<file path="config.mk">
export PLATFORM = asap7
export DESIGN_NAME = axi_line_writer
export DESIGN_NICKNAME = d
export VERILOG_FILES = /design/src/rtl/axi_pkg.sv /design/src/rtl/axi_line_writer.sv
export SDC_FILE = /design/constraint.sdc
export NUM_CORES = 1
export LEC_CHECK = 0
export BUFFER_PORTS_ARGS = -buffer_cell BUFx2_ASAP7_75t_R
export CAP_MARGIN = 10
export CORE_ASPECT_RATIO = 1.5
export CORE_MARGIN = 2
export CORE_UTILIZATION = 38
export CORNER = TC
export DETAILED_ROUTE_END_ITERATION = 7
export PLACE_DENSITY_LB_ADDON = 0.3
export SYNTH_ARGS = -nofsm -noshare
export SYNTH_HDL_FRONTEND = slang
export SYNTH_SLANG_ARGS = --single-unit
export TNS_END_PERCENT = 5
</file>
<file path="constraint.sdc">
# times in ps, capacitances in fF
create_clock -name clk -period 393 [get_ports clk]
set_input_delay 19.65 -clock clk [delete_from_list [all_inputs] [get_ports clk]]
set_output_delay 19.65 -clock clk [all_outputs]
set_load 2 [all_outputs]
</file>
<file path="src/rtl/axi_pkg.sv">
// Shared AXI4 encodings and the write-back engine state type.
package axi_pkg;

   localparam logic [1:0] AXI_BURST_INCR = 2'b01;
   localparam logic [1:0] AXI_RESP_OKAY  = 2'b00;
   localparam logic [2:0] AXI_SIZE_8B    = 3'b011;

   typedef enum logic [1:0] {
      WB_IDLE,
      WB_ADDR,
      WB_DATA,
      WB_RESP
   } wb_state_t;

endpackage

</file>
<file path="src/rtl/axi_line_writer.sv">
// Data-cache write-back engine: one dirty line out as a single AXI4 INCR write burst.
module axi_line_writer
   import axi_pkg::*;
#(
   parameter int unsigned ADDR_W = 64,
   parameter int unsigned DATA_W = 64,
   parameter int unsigned BEATS  = 8
) (
   input  logic                     clk,
   input  logic                     reset,
   input  logic                     wb_req_valid,
   output logic                     wb_req_ready,
   input  logic [ADDR_W-1:0]        wb_addr,
   input  logic [BEATS*DATA_W-1:0]  wb_line,
   output logic                     wb_done,
   output logic                     wb_error,
   output logic                     m_axi_awvalid,
   input  logic                     m_axi_awready,
   output logic [ADDR_W-1:0]        m_axi_awaddr,
   output logic [7:0]               m_axi_awlen,
   output logic [2:0]               m_axi_awsize,
   output logic [1:0]               m_axi_awburst,
   output logic                     m_axi_wvalid,
   input  logic                     m_axi_wready,
   output logic [DATA_W-1:0]        m_axi_wdata,
   output logic [DATA_W/8-1:0]      m_axi_wstrb,
   output logic                     m_axi_wlast,
   input  logic                     m_axi_bvalid,
   output logic                     m_axi_bready,
   input  logic [1:0]               m_axi_bresp
);

   localparam int unsigned CNT_W  = $clog2(BEATS);
   localparam int unsigned OFF_W  = $clog2((BEATS * DATA_W) / 8);
   localparam int unsigned STRB_W = DATA_W / 8;

   wb_state_t                       state_q;
   logic [CNT_W-1:0]                cnt_q;
   logic [CNT_W-1:0]                cnt_d;
   logic [BEATS-1:0][DATA_W-1:0]    line_q;
   logic                            req_ready_q;
   logic                            done_q;
   logic                            error_q;
   logic                            awvalid_q;
   logic [ADDR_W-1:0]               awaddr_q;
   logic                            wvalid_q;
   logic [DATA_W-1:0]               wdata_q;
   logic [STRB_W-1:0]               wstrb_q;
   logic                            wlast_q;
   logic                            bready_q;
   logic                            addr_offset_unused;

   // Line-offset address bits are forced to zero in the burst address.
   assign addr_offset_unused = ^wb_addr[OFF_W-1:0];

   // Index of the beat that follows the one currently on the W channel.
   assign cnt_d = cnt_q + CNT_W'(1);

   // Write-back FSM: capture line, AW, W beats, B response, done pulse.
   always_ff @(posedge clk) begin
      if (reset) begin
         state_q     <= WB_IDLE;
         cnt_q       <= '0;
         line_q      <= '0;
         req_ready_q <= 1'b1;
         done_q      <= 1'b0;
         error_q     <= 1'b0;
         awvalid_q   <= 1'b0;
         awaddr_q    <= '0;
         wvalid_q    <= 1'b0;
         wdata_q     <= '0;
         wstrb_q     <= '0;
         wlast_q     <= 1'b0;
         bready_q    <= 1'b0;
      end else begin
         done_q  <= 1'b0;
         error_q <= 1'b0;
         case (state_q)
            WB_IDLE: begin
               // Ready comes back one cycle after the done pulse.
               req_ready_q <= 1'b1;
               if (req_ready_q && wb_req_valid) begin
                  req_ready_q <= 1'b0;
                  awaddr_q    <= {wb_addr[ADDR_W-1:OFF_W], OFF_W'(0)};
                  line_q      <= wb_line;
                  awvalid_q   <= 1'b1;
                  state_q     <= WB_ADDR;
               end
            end
            WB_ADDR: begin
               if (m_axi_awready) begin
                  awvalid_q <= 1'b0;
                  wvalid_q  <= 1'b1;
                  wstrb_q   <= '1;
                  wdata_q   <= line_q[0];
                  wlast_q   <= (BEATS == 1);
                  cnt_q     <= '0;
                  state_q   <= WB_DATA;
               end
            end
            WB_DATA: begin
               if (m_axi_wready) begin
                  if (wlast_q) begin
                     wvalid_q <= 1'b0;
                     wstrb_q  <= '0;
                     wlast_q  <= 1'b0;
                     cnt_q    <= '0;
                     bready_q <= 1'b1;
                     state_q  <= WB_RESP;
                  end else begin
                     cnt_q   <= cnt_d;
                     wdata_q <= line_q[cnt_d];
                     wlast_q <= (cnt_d == CNT_W'(BEATS - 1));
                  end
               end
            end
            WB_RESP: begin
               if (m_axi_bvalid) begin
                  bready_q <= 1'b0;
                  done_q   <= 1'b1;
                  error_q  <= (m_axi_bresp != AXI_RESP_OKAY);
                  state_q  <= WB_IDLE;
               end
            end
            default: begin
               state_q <= WB_IDLE;
            end
         endcase
      end
   end

   assign wb_req_ready  = req_ready_q;
   assign wb_done       = done_q;
   assign wb_error      = error_q;
   assign m_axi_awvalid = awvalid_q;
   assign m_axi_awaddr  = awaddr_q;
   assign m_axi_awlen   = 8'(BEATS - 1);
   assign m_axi_awsize  = AXI_SIZE_8B;
   assign m_axi_awburst = AXI_BURST_INCR;
   assign m_axi_wvalid  = wvalid_q;
   assign m_axi_wdata   = wdata_q;
   assign m_axi_wstrb   = wstrb_q;
   assign m_axi_wlast   = wlast_q;
   assign m_axi_bready  = bready_q;

endmodule

</file>
==> impl_metrics.py, run 1 <==
metrics = {
    "routing": {
        "final_antenna_net_count": 0,
        "post_drt_wl_per_cell_um": 2.48,
        "drc": 0,
        "drt-m2-wl_mm": 5.88,
        "wirelength_mm": 15.3,
        "route.m4.wl_mm": 2.13,
        "detail_route.vias_per_cell": 6.90,
        "dr_wl_m3_mm": 6.67,
        "drt_pass1_iterations": 4,
        "dr.first_iter.drc_count": 1401,
        "vias": 42541,
    },
    "setup_path": {
        "startpoint_type": "register",
        "r2r_start": "cnt_q[1]",
        "r2r_slack_ps": 11,
        "crit_start": "cnt_q[1]",
        "critPathKind": "register to register",
        "critPathCapture": "m_axi_wdata[11]",
        "required_ps": 480,
        "crit_fanout": 54,
        "worstRegToRegCells": 6,
        "worstPathArrival_ps": 468,
        "r2r-end": "m_axi_wdata[11]",
        "worstSetupEndpointType": "register",
    },
    "logic_synthesis": {
        "synthCells": 3368,
        "synth-async-reset-ratio": 0,
        "syn_avg_cell_area_um2": 0.129,
        "synth_ff_type": "DFFHQNx1",
        "synth_cell_types": 31,
        "synth_area_leaders": "DFFHQNx1 (43%), OA211x2 (21%), NAND2x1 (15%)",
        "yosysSeqAreaShare": 0.434,
        "yosysWarnings": 1,
        "syn_area_um2": 434,
        "synth_top_area_cell": "DFFHQNx1",
        "yosys_register_bits": 646,
        "yosysTopAreaCellShare": 0.434,
    },
    "placed_design": {
        "placed_cell_area_um2": 481,
        "place_inst": 4205,
        "portBuffers": 714,
        "place_congestion": 0.591,
        "hpwl_mm": 9.39,
    },
    "power_and_ir_drop": {
        "p_seq_frac": 0.430,
        "power.leakage_nw": 583,
        "p_sw_w": 0.00166,
        "pwr-share-comb": 0.294,
        "peakVddDrop_mv": 5.35,
        "clockPowerShare": 0.276,
        "powerDensity_nw_per_um2": 9020,
        "swShare": 0.289,
        "intPower_w": 0.00409,
    },
    "sta": {
        "grt_setup_unrepaired": "no",
        "fmax_mhz": 2620,
        "finalSetupViolations": 0,
        "skew_ps": 13.2,
        "slew_violations": 0,
        "fin_crit_sh": 0.971,
        "period_minus_slack_ps": 382,
        "max-slew-margin-rel": 0.215,
        "hold_viol": 4,
        "tns_ps": 0,
        "holdWs_ps": -0.714,
        "worst_pin_slew_ps": 251,
    },
    "finish": {
        "nets": 6338,
        "layout_common_cells": "BUFx2 (2598), OA211x2 (793), NAND2x1 (739), DFFHQNx1 (643), INVx1 (410)",
        "final_util": 0.564,
        "synthToLayoutAreaGrowth_pct": 46.8,
        "layout_commonest_cell": "BUFx2",
        "post-route-cell-area_um2": 637,
        "drive_above_1_share": 0.632,
        "num_antenna_cells": 0,
        "instances_no_fill": 6163,
    },
    "floorplan": {
        "die_h_um": 45.4,
        "rows": 152,
        "dieWidth_um": 31.6,
        "io_pins": 740,
        "dieArea_um2": 1430,
        "core_um2": 1130,
        "initial_core_util": 0.384,
    },
    "global_routing": {
        "globalRouteTotalUtil": 0.110,
        "grt_remaining_overflow": 0,
        "grt_pass1_vias": 33049,
        "grt_pass1_wl_mm": 19.9,
        "grt_max_degree": 129,
    },
    "clock_tree": {
        "htreeDepth": 2,
        "cts.sinks": 646,
        "worst_skew_pair.late_latency_ps": 104,
        "clkTransAtPathRegs_ps": 23,
        "numCtsBuffers": 36,
        "cts_tree": "built",
        "cts_root_buffer": "BUFx8",
        "cts_max_path_buffers": 3,
    },
    "min_path": {
        "hp-class": "input port to register",
    },
    "run_status": {
        "status": "finished, violations left",
        "violations": "negative hold slack",
    },
    "job": {
        "drv_cap": 0,
    },
}
## logic make-up after synthesis
logic type	synth area share
other cells	0.000201
buf+inv	0.102
flops	0.434
simple gates	0.174
compound gates	0.290
## metal layers
layer / vias up / share of wire / GRT usage
M1: 16261 / - / -
M2: 22631 / 0.38 / 0.275
M3: 3254 / 0.44 / 0.186
M4: 391 / 0.14 / 0.0512
M5: 4 / 0.040 / 0.0352
M6: 0 / 0 / 0
M7: - / 0 / 0
## power by group through the flow
stage               clock network (W)  logic (W)  registers [W]
global route                  0.00164    0.00177        0.00248
global placement                    0    0.00120        0.00254
detailed placement                  0    0.00120        0.00253
finish                        0.00158    0.00169        0.00247
floorplan                           0   0.000961        0.00252
CTS                           0.00160    0.00141        0.00247
## per-stage QoR
step	setup WS, ps	total power [W]	hold slack, ps
detailed placement	36.5	0.00374	47.2
floorplan	110	0.00348	25.5
finish	11.4	0.00575	-0.714
CTS	25.0	0.00548	-57.2
global route	3.21	0.00589	-7.64
global placement	40.7	0.00373	47.0
## state kept, by name, summed over array words and instances, names as in the netlist
signal,flops
m_axi_wlast,1
cnt_q,3
m_axi_wstrb,1
line_q,512
wb_done,1
m_axi_wdata,64
m_axi_bready,1
wb_error,1
state_q,2
m_axi_awaddr,58
wb_req_ready,1
m_axi_awvalid,1
## worst max-delay path, stage by stage (launching register included)
cell	delay, ps
DFFHQNx3	93
OA21x2	50
OA211x2	47
BUFx6f	30
OA21x2	45
AO21x1	22
OA211x2	31
## synth_stat cells, types with 6 or more instances
library cell and instances:
DFFHQNx1 646, AND3x1 17, OR2x2 12, OA211x2 793, INVx1 412, OA21x2 66
AO21x1 159, AND2x2 22, OA222x2 7, AO221x1 56, NOR2x1 6, OR3x1 59
AOI211x1 7, BUFx3 54, NAND2x1 743, BUFx6f 7, BUFx2 277
## how the worst min path moves through the flow
| stage | start | endpoint | slack, ps | cells past startpoint |
|---|---|---|---|---|
| final | wb_line[120] | line_q[120] | -0.7 | 5 |
| after global routing | wb_addr[25] | m_axi_awaddr[25] | -8 | 5 |
| after CTS | wb_line[62] | line_q[62] | -57 | 2 |
| after detailed placement | m_axi_bresp[0] | wb_error | 47 | 2 |
| after global placement | m_axi_bresp[1] | wb_error | 47 | 2 |
| after floorplan | m_axi_bvalid | wb_done | 25 | 1 |
## repair_timing
item,in CTS,in global routing
setup buffers,0,8
setup endpoints to repair,0,56
hold buffers,855,1028
gates resized for setup,0,5
endpoints found under the hold margin,590,590
## cell type report
cell class	count	area, um2
fill	5262	493
multi-input combinational	1967	202
timing repair buffer	2670	199
sequential	646	188
inverter	414	18.2
clock buffer	52	14.7
tap	381	11.1
clock inverter	14	2.97
tie	19	0.831
(Power assumes the default switching activity.)
==> run 2: changes to the inputs <==
--- a/config.mk
+++ b/config.mk
@@ -5,6 +5,7 @@
 export SDC_FILE = /design/constraint.sdc
 export NUM_CORES = 1
 export LEC_CHECK = 0
+export ABC_CLOCK_PERIOD_IN_PS = 393
 export BUFFER_PORTS_ARGS = -buffer_cell BUFx2_ASAP7_75t_R
 export CAP_MARGIN = 10
 export CORE_ASPECT_RATIO = 1.5
@@ -13,6 +14,7 @@
 export CORNER = TC
 export DETAILED_ROUTE_END_ITERATION = 7
 export PLACE_DENSITY_LB_ADDON = 0.3
+export RECOVER_POWER = 50
 export SYNTH_ARGS = -nofsm -noshare
 export SYNTH_HDL_FRONTEND = slang
 export SYNTH_SLANG_ARGS = --single-unit
==> impl_metrics.py, run 2 (synthesis results as in run 1) <==
metrics = {
    "setup_path": {
        "required_ps": 483,
        "r2r_start": "state_q[1]",
        "worstPathArrival_ps": 474,
        "worstRegToRegCells": 6,
        "crit_fanout": 64,
        "critPathKind": "register to register",
        "worstSetupEndpointType": "register",
        "crit_start": "state_q[1]",
        "startpoint_type": "register",
    },
    "floorplan": {
        "core_um2": 1130,
        "dieArea_um2": 1430,
        "rows": 152,
        "initial_core_util": 0.384,
        "io_pins": 740,
        "die_h_um": 45.4,
        "dieWidth_um": 31.6,
    },
    "run_status": {
        "status": "finished, violations left",
        "violations": "negative hold slack",
    },
    "clock_tree": {
        "worst_skew_pair.late_latency_ps": 104,
        "numCtsBuffers": 36,
        "cts_root_buffer": "BUFx8",
        "cts_tree": "built",
        "clkTransAtPathRegs_ps": 24,
        "htreeDepth": 2,
        "cts_max_path_buffers": 3,
        "cts.sinks": 646,
    },
    "finish": {
        "largest_reg_flops": 512,
        "num_antenna_cells": 0,
        "synthToLayoutAreaGrowth_pct": 46.5,
        "drive_above_1_share": 0.631,
        "regMostFlops": "line_q",
        "layout_commonest_cell": "BUFx2",
        "nets": 6338,
        "layout_common_cells": "BUFx2 (2611), OA211x2 (793), NAND2x1 (739), DFFHQNx1 (643), INVx1 (411)",
    },
    "placed_design": {
        "portBuffers": 714,
        "hpwl_mm": 9.39,
        "place_congestion": 0.591,
        "pre_cts_ws_ps": 36.5,
    },
    "routing": {
        "wirelength_mm": 15.3,
        "detail_route.vias_per_cell": 6.90,
        "final_antenna_net_count": 0,
        "drc": 0,
        "vias": 42542,
        "post_drt_wl_per_cell_um": 2.48,
        "dr.first_iter.drc_count": 1389,
        "drt_pass1_iterations": 4,
    },
    "sta": {
        "grt_setup_unrepaired": "no",
        "fin_crit_sh": 0.977,
        "holdWs_ps": -0.964,
        "skew_ps": 12.8,
        "setup_ws_ps": 8.96,
        "hold_viol": 3,
        "period_minus_slack_ps": 384,
        "fmax_mhz": 2600,
        "tns_ps": 0,
        "worst_pin_slew_ps": 293,
        "slew_violations": 0,
        "max-slew-margin-rel": 0.0858,
        "finalSetupViolations": 0,
    },
    "power_and_ir_drop": {
        "powerDensity_nw_per_um2": 9030,
        "peakVddDrop_mv": 5.35,
        "power.leakage_nw": 580,
    },
    "min_path": {
        "holdPathStages": 5,
        "hp-class": "input port to register",
        "hp-start": "wb_line[120]",
    },
    "global_routing": {
        "grt_max_degree": 129,
        "grt_pass1_vias": 33049,
        "globalRouteTotalUtil": 0.110,
        "grt_pass1_wl_mm": 19.9,
        "grt_remaining_overflow": 0,
    },
    "job": {
        "drv_cap": 0,
    },
}
[run 2: worst paths after layout]
check / endpoint / slack, ps
setup / recovery: line_q[202] / 9
hold / removal: line_q[120] / -1
setup reg to reg: line_q[202] / 9
hold reg to reg: m_axi_wdata[61] / 62
[run 2: per-stage QoR]
stage	total power (W)	cells	area, um2	hold slack, ps	util
2_1_floorplan	0.00348	3385	435	25.5	-
3_3_place_gp	0.00373	4205	481	47.0	0.426
3_5_place_dp	0.00374	4205	481	47.2	0.426
4_1_cts	0.00548	5126	561	-57.2	0.497
5_1_grt	0.00589	6163	636	-7.64	0.563
6_report	0.00574	6163	636	-0.964	0.563
[run 2: power by group]
part | internal [W] | total [W] | leakage [nW] | switching [W]
Sequential | 0.00230 | 0.00247 | 146 | 0.000173
Combinational | 0.000961 | 0.00169 | 409 | 0.000725
Clock | 0.000824 | 0.00159 | 25.5 | 0.000761
Total | 0.00408 | 0.00574 | 580 | 0.00166
[run 2: metal layers]
layer,share of wire,GRT usage,wire length [um],up-vias
M1,-,-,-,16261
M2,0.39,0.275,5890,22694
M3,0.44,0.186,6680,3193
M4,0.14,0.0512,2100,390
M5,0.040,0.0352,616,4
M6,0,0,0,0
M7,0,0,0,-
[run 2: what timing repair did]
item                                    4_1_cts  5_1_grt
hold endpoints to repair                    590      590
endpoints found under the setup margin        0       56
setup buffers                                 0        8
hold buffers                                855     1028
resized for setup                             0        5
[run 2: critical path, cell delays in order (launching register included)]
cell	delay (ps)
DFFHQNx1	69
INVx3	14
OR4x2	47
BUFx2	30
BUFx4	52
OA211x2	74
BUFx2	22
[run 2: area by class of cell]
cell class,instances,area [um2]
inverter,414,18.2
tap,381,11.1
clock buffer,52,14.7
sequential,646,188
tie,19,0.831
clock inverter,14,2.97
timing repair buffer,2670,198
fill,5260,494
multi-input combinational,1967,202
==> run 3: changes to the inputs <==
--- a/config.mk
+++ b/config.mk
@@ -13,6 +13,7 @@
 export CORE_UTILIZATION = 38
 export CORNER = TC
 export DETAILED_ROUTE_END_ITERATION = 7
+export HOLD_SLACK_MARGIN = 3.0
 export PLACE_DENSITY_LB_ADDON = 0.3
 export RECOVER_POWER = 50
 export SYNTH_ARGS = -nofsm -noshare
==> impl_metrics.py, run 3 (synthesis results as in run 1) <==
metrics = {
    "min_path": {
        "holdPathEnd": "line_q[507]",
        "holdPathStages": 5,
        "hp-start": "wb_line[507]",
        "hp-class": "input port to register",
    },
    "sta": {
        "tns_ps": 0,
        "setup_ws_ps": 5.64,
        "max-slew-margin-rel": 0.0683,
        "fin_crit_sh": 0.986,
        "skew_ps": 12.3,
        "slew_violations": 0,
        "fmax_mhz": 2580,
        "worst_pin_slew_ps": 298,
        "period_minus_slack_ps": 387,
        "finalSetupViolations": 0,
        "hold_viol": 0,
    },
    "global_routing": {
        "grt_max_degree": 129,
        "grt_pass1_vias": 33049,
        "globalRouteTotalUtil": 0.110,
        "grt_remaining_overflow": 0,
        "grt_pass1_wl_mm": 19.9,
    },
    "power_and_ir_drop": {
        "peakVddDrop_mv": 5.48,
        "power.leakage_nw": 580,
        "powerDensity_nw_per_um2": 9030,
    },
    "placed_design": {
        "pre_cts_ws_ps": 36.5,
        "place_inst": 4205,
        "place_congestion": 0.591,
        "hpwl_mm": 9.39,
        "placed_cell_area_um2": 481,
        "portBuffers": 714,
    },
    "floorplan": {
        "io_pins": 740,
        "dieArea_um2": 1430,
        "core_um2": 1130,
        "initial_core_util": 0.384,
        "dieWidth_um": 31.6,
        "rows": 152,
        "die_h_um": 45.4,
    },
    "finish": {
        "layout_commonest_cell": "BUFx2",
        "nets": 6338,
        "final_util": 0.563,
        "drive_above_1_share": 0.631,
        "regMostFlops": "line_q",
        "largest_reg_flops": 512,
        "layout_common_cells": "BUFx2 (2611), OA211x2 (793), NAND2x1 (739), DFFHQNx1 (643), INVx1 (411)",
        "synthToLayoutAreaGrowth_pct": 46.5,
        "num-fill-cells": 5259,
        "post-route-cell-area_um2": 636,
        "instances_no_fill": 6163,
        "num_antenna_cells": 0,
    },
    "routing": {
        "drt_pass1_iterations": 4,
        "final_antenna_net_count": 0,
        "detail_route.vias_per_cell": 6.94,
        "drc": 0,
        "dr.first_iter.drc_count": 1365,
        "wirelength_mm": 15.3,
        "post_drt_wl_per_cell_um": 2.48,
        "vias": 42746,
    },
    "clock_tree": {
        "cts_tree": "built",
        "clkTransAtPathRegs_ps": 21,
        "numCtsBuffers": 36,
        "cts_root_buffer": "BUFx8",
        "cts.sinks": 646,
        "cts_max_path_buffers": 3,
        "htreeDepth": 2,
        "worst_skew_pair.late_latency_ps": 101,
    },
    "job": {
        "drv_cap": 0,
    },
    "setup_path": {
        "r2r_start": "state_q[1]",
        "worstSetupEndpointType": "register",
        "worstPathArrival_ps": 473,
        "r2r-end": "m_axi_awaddr[41]",
        "critPathKind": "register to register",
        "startpoint_type": "register",
        "worstRegToRegCells": 8,
        "crit_fanout": 71,
        "required_ps": 478,
        "r2r_slack_ps": 6,
    },
    "run_status": {
        "status": "finished clean",
    },
}
run 3: worst max-delay path by stage:
stage	slack (ps)	endpoint	cells past startpoint	startpoint
2_1_floorplan	110	cnt_q[1]	7	state_q[1]
3_3_place_gp	41	m_axi_wdata[10]	6	cnt_q[1]
3_5_place_dp	37	m_axi_wdata[9]	6	cnt_q[1]
4_1_cts	25	m_axi_wdata[8]	6	cnt_q[1]
5_1_grt	-9	m_axi_awaddr[13]	8	state_q[1]
6_report	6	m_axi_awaddr[41]	8	state_q[1]
run 3: final cells by class:
class,instances,area (um2),area share
multi-input cells,1967,202,0.317
repair buffers,2670,198,0.311
clock buffers,52,14.7,0.0232
inverters,414,18.2,0.0286
clock inverters,14,2.97,0.00467
flip-flops and latches,646,188,0.296
tie cells,19,0.831,0.00131
well taps,381,11.1,0.0175
run 3: per-layer routing:
metal / routed length [um] / up-vias / track usage
M5: 615 / 8 / 0.0352
M7: 0 / - / 0
M3: 6660 / 3286 / 0.186
M2: 5870 / 22766 / 0.275
M6: 4 / 0 / 0
M4: 2120 / 425 / 0.0512
M1: - / 16261 / -
run 3: power by group:
part	switching (W)	total, W	internal (W)	leakage (nW)
sequential	0.000173	0.00247	0.00230	146
combinational	0.000724	0.00169	0.000962	409
clock	0.000760	0.00158	0.000824	25.5
total	0.00166	0.00574	0.00409	580
run 3: repair_timing:
item | in CTS | in global routing
hold endpoints to repair | 590 | 590
setup buffers | 0 | 8
setup endpoints to repair | 0 | 56
resized for setup | 0 | 5
hold buffers | 855 | 1028
run 3: worst max-delay path, cell delays in order, from the launching register on:
cell and delay [ps]:
DFFHQNx1 69, INVx3 14, OR4x2 47, BUFx2 23
BUFx6f 26, BUFx6f 35, NAND2x1 42, OA211x2 35
BUFx2 20
run 3: per-stage QoR:
step / hold WS (ps) / power [W]
5_1_grt: -8.99 / 0.00589
3_5_place_dp: 47.2 / 0.00374
6_report: 0.480 / 0.00574
4_1_cts: -57.2 / 0.00548
2_1_floorplan: 25.5 / 0.00348
3_3_place_gp: 47.0 / 0.00373
